### src/rtl/pix_capture_pkg.sv
// pix_capture_pkg
//   Shared types and constants for the pixel capture controller.
//   state_t   : controller FSM states, also exported on the debug port
//   PixWidth  : sensor pixel / FIFO word width
package pix_capture_pkg;

    localparam int PixWidth = 12;

    typedef enum logic [2:0] {
        ST_FLUSH    = 3'd0,
        ST_IDLE     = 3'd1,
        ST_ARM      = 3'd2,
        ST_WAIT_SOF = 3'd3,
        ST_CAPTURE  = 3'd4,
        ST_DRAIN    = 3'd5,
        ST_DONE     = 3'd6
    } state_t;

endpackage

### src/rtl/pix_capture_ctrl_if.sv
// pix_capture_ctrl_if
//   Bundles every non-clock signal of the capture controller.
//   Command : cmd_trigger (in), cmd_ready (out)
//   Sensor  : pix_frameValid, pix_lineValid, pix_d (in)
//   FIFO    : fifo_din, fifo_d, fifo_qout (out); fifo_q, fifo_qValid (in)
//   Writer  : wr_valid, wr_data (out); wr_ready (in)
//   Status  : stat_done, stat_overflow, stat_pixelCount, dbg_state (out)
//   Modports: master = controller side, slave = surrounding system.
//
//   Handshake: a word moves on the writer port in every cycle where
//   wr_valid and wr_ready are both high at the rising clock edge; while
//   wr_valid is high and wr_ready low, wr_data holds its value and
//   wr_valid stays high.
interface pix_capture_ctrl_if #(
    parameter int CountWidth = 17
);
    import pix_capture_pkg::*;

    logic                  cmd_trigger;
    logic                  cmd_ready;
    logic                  pix_frameValid;
    logic                  pix_lineValid;
    logic [PixWidth-1:0]   pix_d;
    logic                  fifo_din;
    logic [PixWidth-1:0]   fifo_d;
    logic                  fifo_qout;
    logic [PixWidth-1:0]   fifo_q;
    logic                  fifo_qValid;
    logic                  wr_valid;
    logic [PixWidth-1:0]   wr_data;
    logic                  wr_ready;
    logic                  stat_done;
    logic                  stat_overflow;
    logic [CountWidth-1:0] stat_pixelCount;
    state_t                dbg_state;

    modport master (
        input  cmd_trigger, pix_frameValid, pix_lineValid, pix_d,
               fifo_q, fifo_qValid, wr_ready,
        output cmd_ready, fifo_din, fifo_d, fifo_qout, wr_valid, wr_data,
               stat_done, stat_overflow, stat_pixelCount, dbg_state
    );

    modport slave (
        output cmd_trigger, pix_frameValid, pix_lineValid, pix_d,
               fifo_q, fifo_qValid, wr_ready,
        input  cmd_ready, fifo_din, fifo_d, fifo_qout, wr_valid, wr_data,
               stat_done, stat_overflow, stat_pixelCount, dbg_state
    );

endinterface

### src/rtl/pix_capture_ctrl_fifo_occupancy.sv
// fifo_occupancy
//   Shadow word counter for a FIFO that has no full flag of its own.
//   clk, rst_   : clock, asynchronous active-low reset
//   i_push      : a word enters the FIFO this cycle
//   i_pop       : a word leaves the FIFO this cycle
//   o_occ       : words currently held, 0..Slots
//   o_full      : o_occ == Slots
//   o_empty     : o_occ == 0
module fifo_occupancy #(
    parameter int Slots    = 3,
    parameter int OccWidth = $clog2(Slots + 1)
) (
    input  logic                clk,
    input  logic                rst_,
    input  logic                i_push,
    input  logic                i_pop,
    output logic [OccWidth-1:0] o_occ,
    output logic                o_full,
    output logic                o_empty
);

    localparam logic [OccWidth-1:0] SlotsW = OccWidth'(Slots);

    logic [OccWidth-1:0] r_occ;

    // Push and pop together leave the count unchanged; the range guards
    // keep the counter inside 0..Slots even if a caller misbehaves.
    always_ff @(posedge clk or negedge rst_) begin
        if (!rst_) begin
            r_occ <= '0;
        end else if (i_push && !i_pop && (r_occ != SlotsW)) begin
            r_occ <= r_occ + OccWidth'(1);
        end else if (i_pop && !i_push && (r_occ != '0)) begin
            r_occ <= r_occ - OccWidth'(1);
        end
    end

    assign o_occ   = r_occ;
    assign o_full  = (r_occ == SlotsW);
    assign o_empty = (r_occ == '0);

endmodule

### src/rtl/pix_capture_ctrl.sv
// pix_capture_ctrl
//   Runs one sensor frame capture through an external pixel FIFO: arms on
//   a command, waits for a clean frame start, gates sensor pixels into the
//   FIFO and drains the FIFO to a downstream writer. Overflowing pixels are
//   dropped and flagged.
//   clk  : pixel clock, all logic on the rising edge
//   rst_ : asynchronous active-low reset
//   bus  : pix_capture_ctrl_if.master (command, sensor, FIFO, writer, status)
module pix_capture_ctrl #(
    parameter int Slots      = 3,
    parameter int MaxPixels  = 65536,
    parameter int CountWidth = 17
) (
    input  logic                  clk,
    input  logic                  rst_,
    pix_capture_ctrl_if.master    bus
);
    import pix_capture_pkg::*;

    localparam int OccWidth = $clog2(Slots + 1);
    localparam logic [CountWidth-1:0] MaxCnt = CountWidth'(MaxPixels);

    state_t                r_state;
    logic                  r_cmd_ready;
    logic                  r_done;
    logic                  r_overflow;
    logic [CountWidth-1:0] r_count;

    logic                  w_xfer;
    logic                  w_wr_valid;
    logic                  w_pop;
    logic                  w_flush_pop;
    logic                  w_accept;
    logic                  w_push;
    logic                  w_drop;
    logic                  w_last_push;
    logic [OccWidth-1:0]   w_occ;
    logic                  w_full;
    logic                  w_empty;

    // Words are only offered downstream while a capture is being moved.
    assign w_xfer     = (r_state == ST_CAPTURE) || (r_state == ST_DRAIN);
    assign w_wr_valid = w_xfer && bus.fifo_qValid;
    assign w_pop      = w_wr_valid && bus.wr_ready;

    // The FIFO cannot be reset, so stale words are discarded after reset.
    // Gated by rst_ so nothing is popped while reset is held.
    assign w_flush_pop = (r_state == ST_FLUSH) && bus.fifo_qValid && rst_;

    assign w_accept = (r_state == ST_CAPTURE) && bus.pix_frameValid &&
                      bus.pix_lineValid && (r_count < MaxCnt);
    // A pop in the same cycle frees the slot the push needs.
    assign w_push      = w_accept && (!w_full || w_pop);
    assign w_drop      = w_accept && w_full && !w_pop;
    assign w_last_push = w_push && (r_count == (MaxCnt - CountWidth'(1)));

    fifo_occupancy #(
        .Slots    (Slots),
        .OccWidth (OccWidth)
    ) u_occ (
        .clk     (clk),
        .rst_    (rst_),
        .i_push  (w_push),
        .i_pop   (w_pop),
        .o_occ   (w_occ),
        .o_full  (w_full),
        .o_empty (w_empty)
    );

    always_ff @(posedge clk or negedge rst_) begin
        if (!rst_) begin
            r_state     <= ST_FLUSH;
            r_cmd_ready <= 1'b0;
            r_done      <= 1'b0;
            r_overflow  <= 1'b0;
            r_count     <= '0;
        end else begin
            if (w_push) begin
                r_count <= r_count + CountWidth'(1);
            end
            if (w_drop) begin
                r_overflow <= 1'b1;
            end

            case (r_state)
                ST_FLUSH: begin
                    if (!bus.fifo_qValid) begin
                        r_state     <= ST_IDLE;
                        r_cmd_ready <= 1'b1;
                    end
                end
                ST_IDLE, ST_DONE: begin
                    if (bus.cmd_trigger) begin
                        r_state     <= ST_ARM;
                        r_cmd_ready <= 1'b0;
                        r_done      <= 1'b0;
                        r_overflow  <= 1'b0;
                        r_count     <= '0;
                    end
                end
                ST_ARM: begin
                    // Never start in the middle of a frame.
                    if (!bus.pix_frameValid) begin
                        r_state <= ST_WAIT_SOF;
                    end
                end
                ST_WAIT_SOF: begin
                    if (bus.pix_frameValid) begin
                        r_state <= ST_CAPTURE;
                    end
                end
                ST_CAPTURE: begin
                    if (!bus.pix_frameValid || w_last_push ||
                        (r_count == MaxCnt)) begin
                        r_state <= ST_DRAIN;
                    end
                end
                ST_DRAIN: begin
                    if (w_empty && !w_pop) begin
                        r_state     <= ST_DONE;
                        r_done      <= 1'b1;
                        r_cmd_ready <= 1'b1;
                    end
                end
                default: begin
                    r_state <= ST_FLUSH;
                end
            endcase
        end
    end

    assign bus.fifo_din        = w_push;
    assign bus.fifo_d          = bus.pix_d;
    assign bus.fifo_qout       = w_pop || w_flush_pop;
    assign bus.wr_valid        = w_wr_valid;
    assign bus.wr_data         = bus.fifo_q;
    assign bus.cmd_ready       = r_cmd_ready;
    assign bus.stat_done       = r_done;
    assign bus.stat_overflow   = r_overflow;
    assign bus.stat_pixelCount = r_count;
    assign bus.dbg_state       = r_state;

    // Outside Flush the shadow count must agree with the FIFO's own flag.
    a_occ_matches_fifo : assert property (
        @(posedge clk) disable iff (!rst_)
        (r_state != ST_FLUSH) |-> ((w_occ == '0) == !bus.fifo_qValid)
    );

endmodule

### src/flat_wrapper.sv
// flat-port wrapper written by rule: the top's interface ports become plain ports
module pix_capture_ctrl_flat import pix_capture_pkg::*;
#(
    parameter int Slots      = 3,
    parameter int MaxPixels  = 65536,
    parameter int CountWidth = 17
)
  (clk, rst_, bus_cmd_trigger, bus_pix_frameValid, bus_pix_lineValid, bus_pix_d, bus_fifo_q, bus_fifo_qValid, bus_wr_ready, bus_cmd_ready, bus_fifo_din, bus_fifo_d, bus_fifo_qout, bus_wr_valid, bus_wr_data, bus_stat_done, bus_stat_overflow, bus_stat_pixelCount, bus_dbg_state);
  pix_capture_ctrl_if #(.CountWidth(CountWidth)) bus_i ();
  input  logic clk;
  input  logic rst_;
  input wire logic [$bits(bus_i.cmd_trigger)-1:0] bus_cmd_trigger;
  input wire logic [$bits(bus_i.pix_frameValid)-1:0] bus_pix_frameValid;
  input wire logic [$bits(bus_i.pix_lineValid)-1:0] bus_pix_lineValid;
  input wire logic [$bits(bus_i.pix_d)-1:0] bus_pix_d;
  input wire logic [$bits(bus_i.fifo_q)-1:0] bus_fifo_q;
  input wire logic [$bits(bus_i.fifo_qValid)-1:0] bus_fifo_qValid;
  input wire logic [$bits(bus_i.wr_ready)-1:0] bus_wr_ready;
  output wire logic [$bits(bus_i.cmd_ready)-1:0] bus_cmd_ready;
  output wire logic [$bits(bus_i.fifo_din)-1:0] bus_fifo_din;
  output wire logic [$bits(bus_i.fifo_d)-1:0] bus_fifo_d;
  output wire logic [$bits(bus_i.fifo_qout)-1:0] bus_fifo_qout;
  output wire logic [$bits(bus_i.wr_valid)-1:0] bus_wr_valid;
  output wire logic [$bits(bus_i.wr_data)-1:0] bus_wr_data;
  output wire logic [$bits(bus_i.stat_done)-1:0] bus_stat_done;
  output wire logic [$bits(bus_i.stat_overflow)-1:0] bus_stat_overflow;
  output wire logic [$bits(bus_i.stat_pixelCount)-1:0] bus_stat_pixelCount;
  output wire logic [$bits(bus_i.dbg_state)-1:0] bus_dbg_state;
  assign bus_i.cmd_trigger = bus_cmd_trigger;
  assign bus_i.pix_frameValid = bus_pix_frameValid;
  assign bus_i.pix_lineValid = bus_pix_lineValid;
  assign bus_i.pix_d = bus_pix_d;
  assign bus_i.fifo_q = bus_fifo_q;
  assign bus_i.fifo_qValid = bus_fifo_qValid;
  assign bus_i.wr_ready = bus_wr_ready;
  assign bus_cmd_ready = bus_i.cmd_ready;
  assign bus_fifo_din = bus_i.fifo_din;
  assign bus_fifo_d = bus_i.fifo_d;
  assign bus_fifo_qout = bus_i.fifo_qout;
  assign bus_wr_valid = bus_i.wr_valid;
  assign bus_wr_data = bus_i.wr_data;
  assign bus_stat_done = bus_i.stat_done;
  assign bus_stat_overflow = bus_i.stat_overflow;
  assign bus_stat_pixelCount = bus_i.stat_pixelCount;
  assign bus_dbg_state = bus_i.dbg_state;
  pix_capture_ctrl #(.Slots(Slots), .MaxPixels(MaxPixels), .CountWidth(CountWidth)) u_core (.clk(clk), .rst_(rst_), .bus(bus_i));
endmodule
### config.mk
export PLATFORM = asap7
export DESIGN_NAME = pix_capture_ctrl_flat
export DESIGN_NICKNAME = d
export VERILOG_FILES = /design/src/rtl/pix_capture_pkg.sv /design/src/rtl/pix_capture_ctrl_if.sv /design/src/rtl/pix_capture_ctrl_fifo_occupancy.sv /design/src/rtl/pix_capture_ctrl.sv /design/src/flat_wrapper.sv
export SDC_FILE = /design/constraint.sdc
export NUM_CORES = 1
export LEC_CHECK = 0
export ABC_AREA = 1
export CAP_MARGIN = 10
export CORE_MARGIN = 1
export CORE_UTILIZATION = 30
export CORNER = BC
export DETAILED_ROUTE_END_ITERATION = 16
export DONT_BUFFER_PORTS = 1
export GPL_TIMING_DRIVEN = 0
export PLACE_DENSITY_LB_ADDON = 0.08
export SETUP_SLACK_MARGIN = 15.0
export SLEW_MARGIN = 20
export SYNTH_ARGS = -nofsm -noshare
export SYNTH_HDL_FRONTEND = slang
export SYNTH_SLANG_ARGS = --single-unit
### constraint.sdc
# times in ps, capacitances in fF
create_clock -name clk -period 230 [get_ports clk]
set_input_delay 23 -clock clk [delete_from_list [all_inputs] [get_ports clk]]
set_output_delay 23 -clock clk [all_outputs]
set_load 0.5 [all_outputs]
==> results by group, run 1 <==
Logic synthesis
  • Syn avg cell area: 0.122 um^2
  • Sequential cell area fraction in the yosys report: 31.7%
  • Synth Warn #: 1
  • Syn Std Cell Area: 29.9 um^2
  • Most numerous cell in the Yosys netlist: NAND2x1
  • Post-synth top flop: DFFASRHQNx1
  • Unique masters post-synth: 32
  • Synth top area cells: DFFASRHQNx1 32%, NAND2x1 10%, NOR2x1 7.3%, BUFx2 5.9%, INVx1 4.8%
  • #FFs+latches synth: 25
  • Yosys top cell area share: 31.7%
  • Post-Synthesis Cells: 245
  • Async S/R FF share, synth: 100%
  • Yosys top cell by area: DFFASRHQNx1
  • Most frequent cells after synthesis: 34 x NAND2x1, 33 x INVx1, 25 x DFFASRHQNx1, 25 x NOR2x1, 24 x BUFx2

Final layout
  • Antenna cells: 0
  • Share of layout cells above drive strength 1: 33.1%
  • Layout Nets: 328
  • Final instance area: 35.4 um^2
  • P&R area growth vs syn: 18.6%

CTS
  • TritonCTS clock tree: done
  • Sink Count: 25
  • Clock root buffer: BUFx2
  • Clk buf depth: 2
  • CTS H-tree depth: 1
  • CTS clk-pin slew, worst paths: 32 ps
  • CTS buffer count: 3
  • Later-pin clock latency in the skew report: 38 ps

Floorplan
  • Initial Utilization: 30.9%
  • Die H: 12.0 um
  • DIE AREA: 143 um^2
  • Io pins: 81
  • Core Rows: 36
  • Chip width: 12.0 um
  • Core area: 96.6 um^2

Global route
  • Global Route Usage Sum: 5.72%
  • M4 usage: 3.18%
  • Most Crowded Layer GR: M2
  • Overflow left after global routing: 0
  • Vias in the first global route: 2091
  • First-pass GRT wire length: 1.06 mm
  • Largest net degree at the start of global routing: 26
  • Global routing usage on M2: 12.5%
  • GRT M3 Usage: 10.7%

Place
  • GP Congestion: 0.506
  • Placed wire-length estimate: 530 um
  • Area post-placement: 33.0 um^2
  • PortBufs: 0

Pwr
  • Power Density: 19000 nW/um^2
  • VDD IR max: 4.52 mV
  • Lkg Pwr: 0.0184 uW

Routing
  • DRT iter0 DRCs: 12
  • Detail Route Antenna Nets: 0
  • Drt wl/cell: 1.86 um
  • Mean number of vias per cell: 5.64
  • Via count: 2076
  • Total wire length: 684 um
  • Pre-Repair DR Iteration Count: 2
  • DRC viols: 0

STA
  • Worst slew pin tran: 90.1 ps
  • Final hold viol count: 0
  • Pins Over Slew Limit: 0
  • Unrepaired setup endpoints after global routing: yes
  • Slew margin rel.: 71.9%
  • Period minus WS final: 209 ps
  • # setup viols final: 0
  • FMAX: 4.78 GHz
  • Fin crit share: 91.0%
  • Setup TNS Final: 0 ps
  • Clk_skew: 3.95 ps

Setup path
  • Req. time, crit path: 207 ps
  • Crit end category: output pin
  • CP Max Fanout: 8
  • Crit start category: register
  • WS Path Type: register to output pin
  • FF-to-FF path depth: 10
  • Worst Path Arrival: 186 ps

Worst hold path
  • Worst hold path type: input port to async pin

Status
  • Outcome: finished, final reports clean

Flow run
  • Max-Cap Viols: 0
-- power by group --
part / switching [uW] / leakage [uW] / total, uW / internal, uW
Combinational: 248 / 0.0157 / 424 / 176
Sequential: 21.6 / 0.00261 / 172 / 150
Clock: 52.4 / 0.000174 / 75.9 / 23.5
Total: 322 / 0.0184 / 672 / 350
-- critical path, cell delays in order, from the launching register on --
cell         delay (ps)
DFFASRHQNx1          47
BUFx6f               18
NAND2x2              11
NOR2x1               11
AOI21x1              18
NOR2x2               19
BUFx6f               19
-- registers in the layout, summed over array words and instances (netlist names) --
name                        flops
u_core.bus.stat_done            1
u_core.bus.stat_pixelCount     17
u_core.bus.cmd_ready            1
u_core.bus.stat_overflow        1
u_core.u_occ.o_occ              2
u_core.bus.dbg_state            3
-- layout by cell type, fill, tap and decap left out, drive strengths merged --
cell	n
BUF	56
NAND2	39
INV	38
NOR2	34
DFFASRHQN	25
TIEHI	25
AND3	11
AO21	11
OAI21	10
AOI21	9
AND2	7
NAND3	7
OA21	6
NOR3	4
AOI211	2
OR4	2
XNOR2	2
OR3	2
OR2	1
AOI22	1
XOR2	1
AND4	1
OAI22	1
AO32	1
-- path summary, 6_finish.rpt --
check | start | endpoint | slack [ps]
min in group clk | bus_fifo_qValid | u_core.bus.cmd_ready | 3
worst max-delay path | u_core.bus.dbg_state[1] | bus_fifo_din | 21
max in group asynchronous | rst_ | u_core.bus.stat_pixelCount[6] | 202
worst max register to register | u_core.bus.dbg_state[1] | u_core.bus.stat_pixelCount[0] | 22
worst min register to register | u_core.bus.cmd_ready | u_core.bus.cmd_ready | 40
worst min-delay path | rst_ | u_core.bus.cmd_ready | 2
-- final cells by class --
type,count,area (um^2)
Sequential cell,25,9.48
Timing Repair Buffer,23,1.92
Fill cell,571,61.1
Clock buffer,4,0.292
Tie cell,25,1.09
Buffer,29,2.39
Inverter,38,1.79
Multi-Input combinational cell,152,16.4
Tap cell,72,2.10
-- timing repair --
| item | 4_1_cts | 5_1_grt |
|---|---|---|
| setup buffers | 4 | 13 |
| pin swaps | 2 | 9 |
| endpoints found under the setup margin | 7 | 8 |
| hold buffers | 5 | 0 |
| endpoints found under the hold margin | 28 | 0 |
| gates resized for setup | 1 | 3 |
| cloned | 0 | 1 |
-- per-stage QoR --
step                total power (uW)  setup WS [ps]  util, %  hold WS, ps  cells
detailed placement               565           9.96     34.2         6.69    341
global route                     705           11.9     36.7        0.670    368
CTS                              659           15.4     35.3        0.763    354
global placement                 565           11.2     34.2         6.70    341
floorplan                        527           28.5        -         6.10    269
finish                           672           20.7     36.7         1.87    368
-- metal layers --
layer	share of wire, %	wire length (um)	vias to the layer above
M2	40	274	1112
M6	0	0	0
M5	4.5	31	0
M3	44	298	108
M4	12	80	36
M7	0	0	-
M1	-	-	820
-- cell families (layout without fill, tap and decap cells) --
| logic type | Yosys count | after routing | synth area share (%) |
|---|---|---|---|
| compound gates | 41 | 41 | 15.3 |
| xor+xnor | 3 | 3 | 1.61 |
| buf+inv | 67 | 94 | 14.0 |
| flops | 25 | 25 | 31.7 |
| other cells | 1 | 25 | 0.146 |
| simple gates | 108 | 108 | 37.2 |
(Power assumes the default switching activity.)
==> inputs of run 2 (changes only) <==
- CORE_UTILIZATION: 30 -> 25
==> results by group, run 2 (same netlist as run 1, synthesis figures left out) <==
Routing
  • Via count: 2092 (was 2076)
  • Total wire length: 715 um (was 684 um)
  • Drt wl/cell: 1.91 um (was 1.86 um)
  • Pre-Repair DR Iteration Count: 4 (was 2)
  • DRT iter0 DRCs: 36 (was 12)
  • Mean number of vias per cell: 5.58 (was 5.64)
  • DRC viols: 0 (unchanged)
  • Detail Route Antenna Nets: 0 (unchanged)

Setup path
  • Crit start category: register (unchanged)
  • Reg2reg end: u_core.bus.stat_pixelCount[0] (unchanged)
  • R2R Setup Slk: 24 ps (was 22 ps)
  • WS Path Type: register to output pin (unchanged)
  • Req. time, crit path: 207 ps (about the same)
  • Crit end category: output pin (unchanged)
  • CP Max Fanout: 7 (was 8)
  • Worst Path Arrival: 186 ps (about the same)
  • Reg-to-reg critical path startpoint: u_core.bus.dbg_state[1] (unchanged)
  • FF-to-FF path depth: 10 (unchanged)

Global route
  • Vias in the first global route: 2087 (was 2091)
  • Most Crowded Layer GR: M2 (unchanged)
  • Global Route Usage Sum: 5.17% (was 5.72%)
  • Overflow left after global routing: 0 (unchanged)
  • M4 usage: 2.62% (was 3.18%)
  • First-pass GRT wire length: 1.07 mm (was 1.06 mm)
  • Largest net degree at the start of global routing: 26 (unchanged)
  • GRT M3 Usage: 9.41% (was 10.7%)
  • Global routing usage on M2: 11.7% (was 12.5%)

STA
  • Final hold viol count: 0 (unchanged)
  • Clk_skew: 3.04 ps (was 3.95 ps)
  • Unrepaired setup endpoints after global routing: yes (unchanged)
  • # setup viols final: 0 (unchanged)
  • Period minus WS final: 209 ps (about the same)
  • FMAX: 4.78 GHz (about the same)
  • Slew margin rel.: 73.3% (was 71.9%)
  • Worst slew pin tran: 85.3 ps (was 90.1 ps)
  • Fin crit share: 91.0% (about the same)
  • Pins Over Slew Limit: 0 (unchanged)
  • Setup TNS Final: 0 ps (unchanged)

Flow run
  • Max-Cap Viols: 0 (unchanged)

CTS
  • CTS buffer count: 3 (unchanged)
  • CTS clk-pin slew, worst paths: 21 ps (was 32 ps)
  • TritonCTS clock tree: done (unchanged)
  • Clk buf depth: 2 (unchanged)
  • CTS H-tree depth: 1 (unchanged)
  • Sink Count: 25 (unchanged)
  • Later-pin clock latency in the skew report: 42 ps (was 38 ps)
  • Clock root buffer: BUFx4 (was BUFx2)

Floorplan
  • Io pins: 81 (unchanged)
  • DIE AREA: 167 um^2 (was 143 um^2)
  • Chip width: 12.9 um (was 12.0 um)
  • Core area: 117 um^2 (was 96.6 um^2)
  • Initial Utilization: 25.5% (was 30.9%)
  • Core Rows: 40 (was 36)
  • Die H: 12.9 um (was 12.0 um)

Final layout
  • Antenna cells: 0 (unchanged)
  • Share of layout cells above drive strength 1: 31.9% (was 33.1%)
  • P&R area growth vs syn: 18.9% (was 18.6%)
  • Final cell count without fillers: 375 (was 368)
  • Most frequent cells in the layout: 33 x INVx1, 33 x NAND2x1, 32 x BUFx2 (was 34 x BUFx2, 33 x INVx1, 33 x NAND2x1, 25 x DFFASRHQNx1, 25 x TIEHIx1)
  • Layout Nets: 327 (was 328)
  • Final instance area: 35.5 um^2 (was 35.4 um^2)
  • Max reg flops: 17 (unchanged)
  • Fillers: 607 (was 571)

Place
  • GP Congestion: 0.503 (was 0.506)
  • PortBufs: 0 (unchanged)
  • Area post-placement: 33.3 um^2 (was 33.0 um^2)
  • Dpl cells: 349 (was 341)
  • Placed wire-length estimate: 546 um (was 530 um)

Status
  • Outcome: finished, final reports clean (unchanged)

Pwr
  • Combinational fraction of design power: 61.7% (was 63.1%)
  • Sw frac: 47.1% (was 47.9%)
  • Cell Int Power: 366 uW (was 350 uW)
  • Sequential share of power: 25.0% (was 25.6%)
  • Lkg Pwr: 0.0180 uW (was 0.0184 uW)
  • Power Density: 19500 nW/um^2 (was 19000 nW/um^2)
  • P_sw: 326 uW (was 322 uW)
  • Clock power share: 13.3% (was 11.3%)
  • VDD IR max: 5.01 mV (was 4.52 mV)

Worst hold path
  • Hold Path Sink: u_core.bus.stat_pixelCount[15]
  • Hold Path Depth: 3
  • Worst hold path type: input port to register (was input port to async pin)
  • Worst hold start: bus_cmd_trigger
## run 2: cell count changes in the layout (fill, tap and decap cells not counted), sizes merged
cell and delta:
BUF -1
## run 2: worst max-delay path by stage
stage / startpoint / endpoint / slack (ps)
floorplan: u_core.bus.dbg_state[2] / u_core.bus.stat_pixelCount[11] / 29
global placement: u_core.bus.dbg_state[2] / u_core.bus.stat_pixelCount[10] / 9
detailed placement: u_core.bus.dbg_state[2] / u_core.bus.stat_pixelCount[11] / 9
CTS: u_core.bus.dbg_state[1] / bus_fifo_din / 15
global route: u_core.bus.dbg_state[1] / bus_fifo_din / 12
finish: u_core.bus.dbg_state[1] / bus_fifo_din / 21
## run 2: routing by layer
metal / wire [um] / up-vias
M1: - / 818
M2: 285 / 1105
M3: 315 / 122
M4: 71 / 47
M5: 42 / 0
M6: 0 / 0
M7: 0 / -
## run 2: what timing repair did
item	in CTS	in global routing
hold buffers	5	1
setup endpoints to repair	5	6
gates cloned	0	1
pin swaps	2	5
setup buffers	4	11
endpoints found under the hold margin	28	1
resized for setup	1	0
## run 2: per-stage QoR
step | worst slack (ps) | hold slack [ps] | power, uW | util (%)
2_1_floorplan | 28.5 | 6.10 | 527 | -
3_3_place_gp | 9.44 | 7.13 | 566 | 28.4
3_5_place_dp | 9.21 | 7.20 | 566 | 28.4
4_1_cts | 14.7 | 0.269 | 676 | 29.4
5_1_grt | 12.1 | 1.08 | 724 | 30.3
6_report | 20.6 | 1.01 | 691 | 30.3
## run 2: power groups by stage
stage	Combinational (uW)	Clock, uW	Sequential [uW]
6_report	427	91.8	173
2_1_floorplan	352	0	175
3_5_place_dp	389	0	177
5_1_grt	450	100	174
3_3_place_gp	389	0	177
4_1_cts	408	95.0	173
## run 2: critical path, stage by stage, from the launching register on
cell and delay, ps:
DFFASRHQNx1 44, BUFx6f 18, NAND2x2 10, NOR2x1 11
AOI21x1 18, NOR2x2 19, BUFx6f 19
## run 2: final cells by class
class | instances | area [um^2] | area share [%]
tap | 80 | 2.33 | 6.57
timing repair buffer | 22 | 1.82 | 5.13
sequential | 25 | 9.48 | 26.7
tie | 25 | 1.09 | 3.08
buffer | 29 | 2.39 | 6.73
multi-input combinational | 152 | 16.2 | 45.7
inverter | 38 | 1.79 | 5.05
clock buffer | 4 | 0.379 | 1.07
==> inputs of run 3 (changes only) <==
- CORE_UTILIZATION: 25 -> 40
==> results by group, run 3 (same netlist as run 1, synthesis figures left out) <==
Status
  • Outcome: finished, final reports clean (unchanged)

STA
  • Final hold viol count: 0 (unchanged)
  • Period minus WS final: 208 ps (was 209 ps)
  • FMAX: 4.81 GHz (was 4.78 GHz)
  • Fin crit share: 90.4% (was 91.0%)
  • # setup viols final: 0 (unchanged)
  • Clk_skew: 3.78 ps (was 3.04 ps)
  • Worst slew pin tran: 81.8 ps (was 85.3 ps)
  • Slew margin rel.: 74.4% (was 73.3%)
  • Setup TNS Final: 0 ps (unchanged)
  • Unrepaired setup endpoints after global routing: yes (unchanged)
  • Pins Over Slew Limit: 0 (unchanged)

Routing
  • Via count: 2140 (was 2092)
  • Total wire length: 646 um (was 715 um)
  • DRC viols: 0 (unchanged)
  • Detail Route Antenna Nets: 0 (unchanged)
  • Mean number of vias per cell: 5.94 (was 5.58)
  • DRT iter0 DRCs: 38 (was 36)
  • Drt wl/cell: 1.79 um (was 1.91 um)
  • Pre-Repair DR Iteration Count: 2 (was 4)

Final layout
  • Multi-input logic area: 16.2 um^2 (unchanged)
  • Share of layout cells above drive strength 1: 32.6% (was 31.9%)
  • Max reg flops: 17 (unchanged)
  • Final instance area: 35.3 um^2 (was 35.5 um^2)
  • P&R area growth vs syn: 18.3% (was 18.9%)
  • Layout Nets: 330 (was 327)
  • Most frequent cells in the layout: 33 x INVx1, 33 x NAND2x1, 33 x BUFx2 (was 33 x INVx1, 33 x NAND2x1, 32 x BUFx2)
  • Antenna cells: 0 (unchanged)
  • Sequential Area: 9.48 um^2 (unchanged)
  • Fillers: 444 (was 607)

CTS
  • CTS clk-pin slew, worst paths: 33 ps (was 21 ps)
  • Sink Count: 25 (unchanged)
  • Clock root buffer: BUFx2 (was BUFx4)
  • Later-pin clock latency in the skew report: 38 ps (was 42 ps)
  • CTS H-tree depth: 1 (unchanged)
  • Clk buf depth: 2 (unchanged)
  • TritonCTS clock tree: done (unchanged)
  • CTS buffer count: 3 (unchanged)

Place
  • Area post-placement: 32.7 um^2 (was 33.3 um^2)
  • GP Congestion: 0.525 (was 0.503)
  • PortBufs: 0 (unchanged)
  • Placed wire-length estimate: 499 um (was 546 um)

Setup path
  • Crit. Startpoint: u_core.bus.dbg_state[1] (unchanged)
  • FF-to-FF path depth: 9 (was 10)
  • Crit end category: output pin (unchanged)
  • Crit start category: register (unchanged)
  • Reg-to-reg critical path startpoint: u_core.bus.dbg_state[1] (unchanged)
  • CP Max Fanout: 8 (was 7)
  • Critical-path cell list: BUFx6f, NAND2x2, NOR2x1, AOI21x1, NOR2x2, BUFx6f (unchanged)
  • WS Path Type: register to output pin (unchanged)
  • Reg2reg end: u_core.bus.stat_pixelCount[7] (was u_core.bus.stat_pixelCount[0])
  • Critical path capture point: bus_fifo_din (unchanged)
  • Worst Path Arrival: 185 ps (was 186 ps)
  • Req. time, crit path: 207 ps (about the same)
  • Critical path's slowest cell: DFFASRHQNx1 (unchanged)
  • CP most frequent cell: BUFx6f (unchanged)
  • Slowest Stage Delay on Critical Path: 47 ps (was 44 ps)
  • R2R Setup Slk: 23 ps (was 24 ps)

Floorplan
  • Core area: 71.9 um^2 (was 117 um^2)
  • Initial Utilization: 41.6% (was 25.5%)
  • Io pins: 81 (unchanged)
  • Core Rows: 31 (was 40)
  • Chip width: 10.6 um (was 12.9 um)
  • DIE AREA: 113 um^2 (was 167 um^2)
  • Die H: 10.6 um (was 12.9 um)

Pwr
  • Lkg Pwr: 0.0186 uW (was 0.0180 uW)
  • VDD IR max: 4.93 mV (was 5.01 mV)
  • Power Density: 20100 nW/um^2 (was 19500 nW/um^2)

Global route
  • Global Route Usage Sum: 7.14% (was 5.17%)
  • Overflow left after global routing: 0 (unchanged)
  • Largest net degree at the start of global routing: 26 (unchanged)
  • Vias in the first global route: 2084 (was 2087)
  • First-pass GRT wire length: 1.01 mm (was 1.07 mm)

Worst hold path
  • Worst hold path type: input port to register (unchanged)

Flow run
  • Max-Cap Viols: 0 (unchanged)
[run 3: changes by cell type in the layout (fill, tap and decap cells not counted)]
cell,delta
BUFx2,+1
BUFx12,+1
BUFx4,-3
BUFx3,+4
[run 3: area by class of cell]
| cell class | instances | area share (%) |
|---|---|---|
| Inverter | 38 | 5.07 |
| Tap cell | 62 | 5.12 |
| Multi-Input combinational cell | 152 | 45.9 |
| Tie cell | 25 | 3.09 |
| Sequential cell | 25 | 26.8 |
| Clock buffer | 4 | 1.28 |
| Buffer | 29 | 6.77 |
| Timing Repair Buffer | 25 | 5.94 |
[run 3: how the worst min path moves through the flow]
| stage | to | slack, ps | cells past startpoint | from |
|---|---|---|---|---|
| 6_report | u_core.bus.cmd_ready | 2 | 3 | bus_fifo_qValid |
| 5_1_grt | u_core.bus.cmd_ready | 0.2 | 3 | bus_fifo_qValid |
| 4_1_cts | u_core.bus.cmd_ready | 0.7 | 3 | bus_fifo_qValid |
| 3_5_place_dp | u_core.bus.cmd_ready | 7 | 0 | rst_ |
| 3_3_place_gp | u_core.bus.cmd_ready | 7 | 0 | rst_ |
| 2_1_floorplan | u_core.bus.cmd_ready | 6 | 0 | rst_ |
[run 3: worst max-delay path: cells and delay by family, from the launching register on]
| kind | cells | cell delay, ps |
|---|---|---|
| AOI/OAI and AO/OA | 1 | 18 |
| buffers and inverters | 2 | 38 |
| and+or+nand+nor | 3 | 41 |
| DFF | 1 | 47 |
[run 3: what timing repair did]
| item | in CTS | in global routing |
|---|---|---|
| setup buffers | 5 | 14 |
| pin swaps | 3 | 8 |
| resized for setup | 1 | 0 |
| hold endpoints to repair | 28 | 0 |
| endpoints found under the setup margin | 7 | 9 |
| hold buffers | 5 | 0 |
| gates cloned | 0 | 1 |
[run 3: where the power goes]
group / switching [uW] / total [uW] / internal (uW) / leakage (uW)
clock: 52.8 / 100 / 47.6 / 0.000359
combinational: 250 / 439 / 189 / 0.0156
sequential: 22.6 / 173 / 150 / 0.00261
[run 3: per-layer routing]
metal | global-route usage (%) | up-vias | wire, um
M1 | - | 824 | -
M2 | 16.1 | 1150 | 258
M3 | 13.0 | 124 | 277
M4 | 3.25 | 42 | 67
M5 | 2.85 | 0 | 42
M6 | 0 | 0 | 0
M7 | 0 | - | 0
[run 3: metrics by stage]
| stage | util (%) | setup slack [ps] | hold slack (ps) | total power (uW) | cells |
|---|---|---|---|---|---|
| global placement | 45.5 | 12.6 | 6.87 | 561 | 331 |
| CTS | 47.4 | 15.4 | 0.665 | 681 | 345 |
| detailed placement | 45.5 | 13.1 | 6.91 | 561 | 331 |
| floorplan | - | 28.5 | 6.10 | 527 | 269 |
| finish | 49.2 | 22.0 | 2.22 | 712 | 360 |
| global route | 49.2 | 12.9 | 0.248 | 743 | 360 |
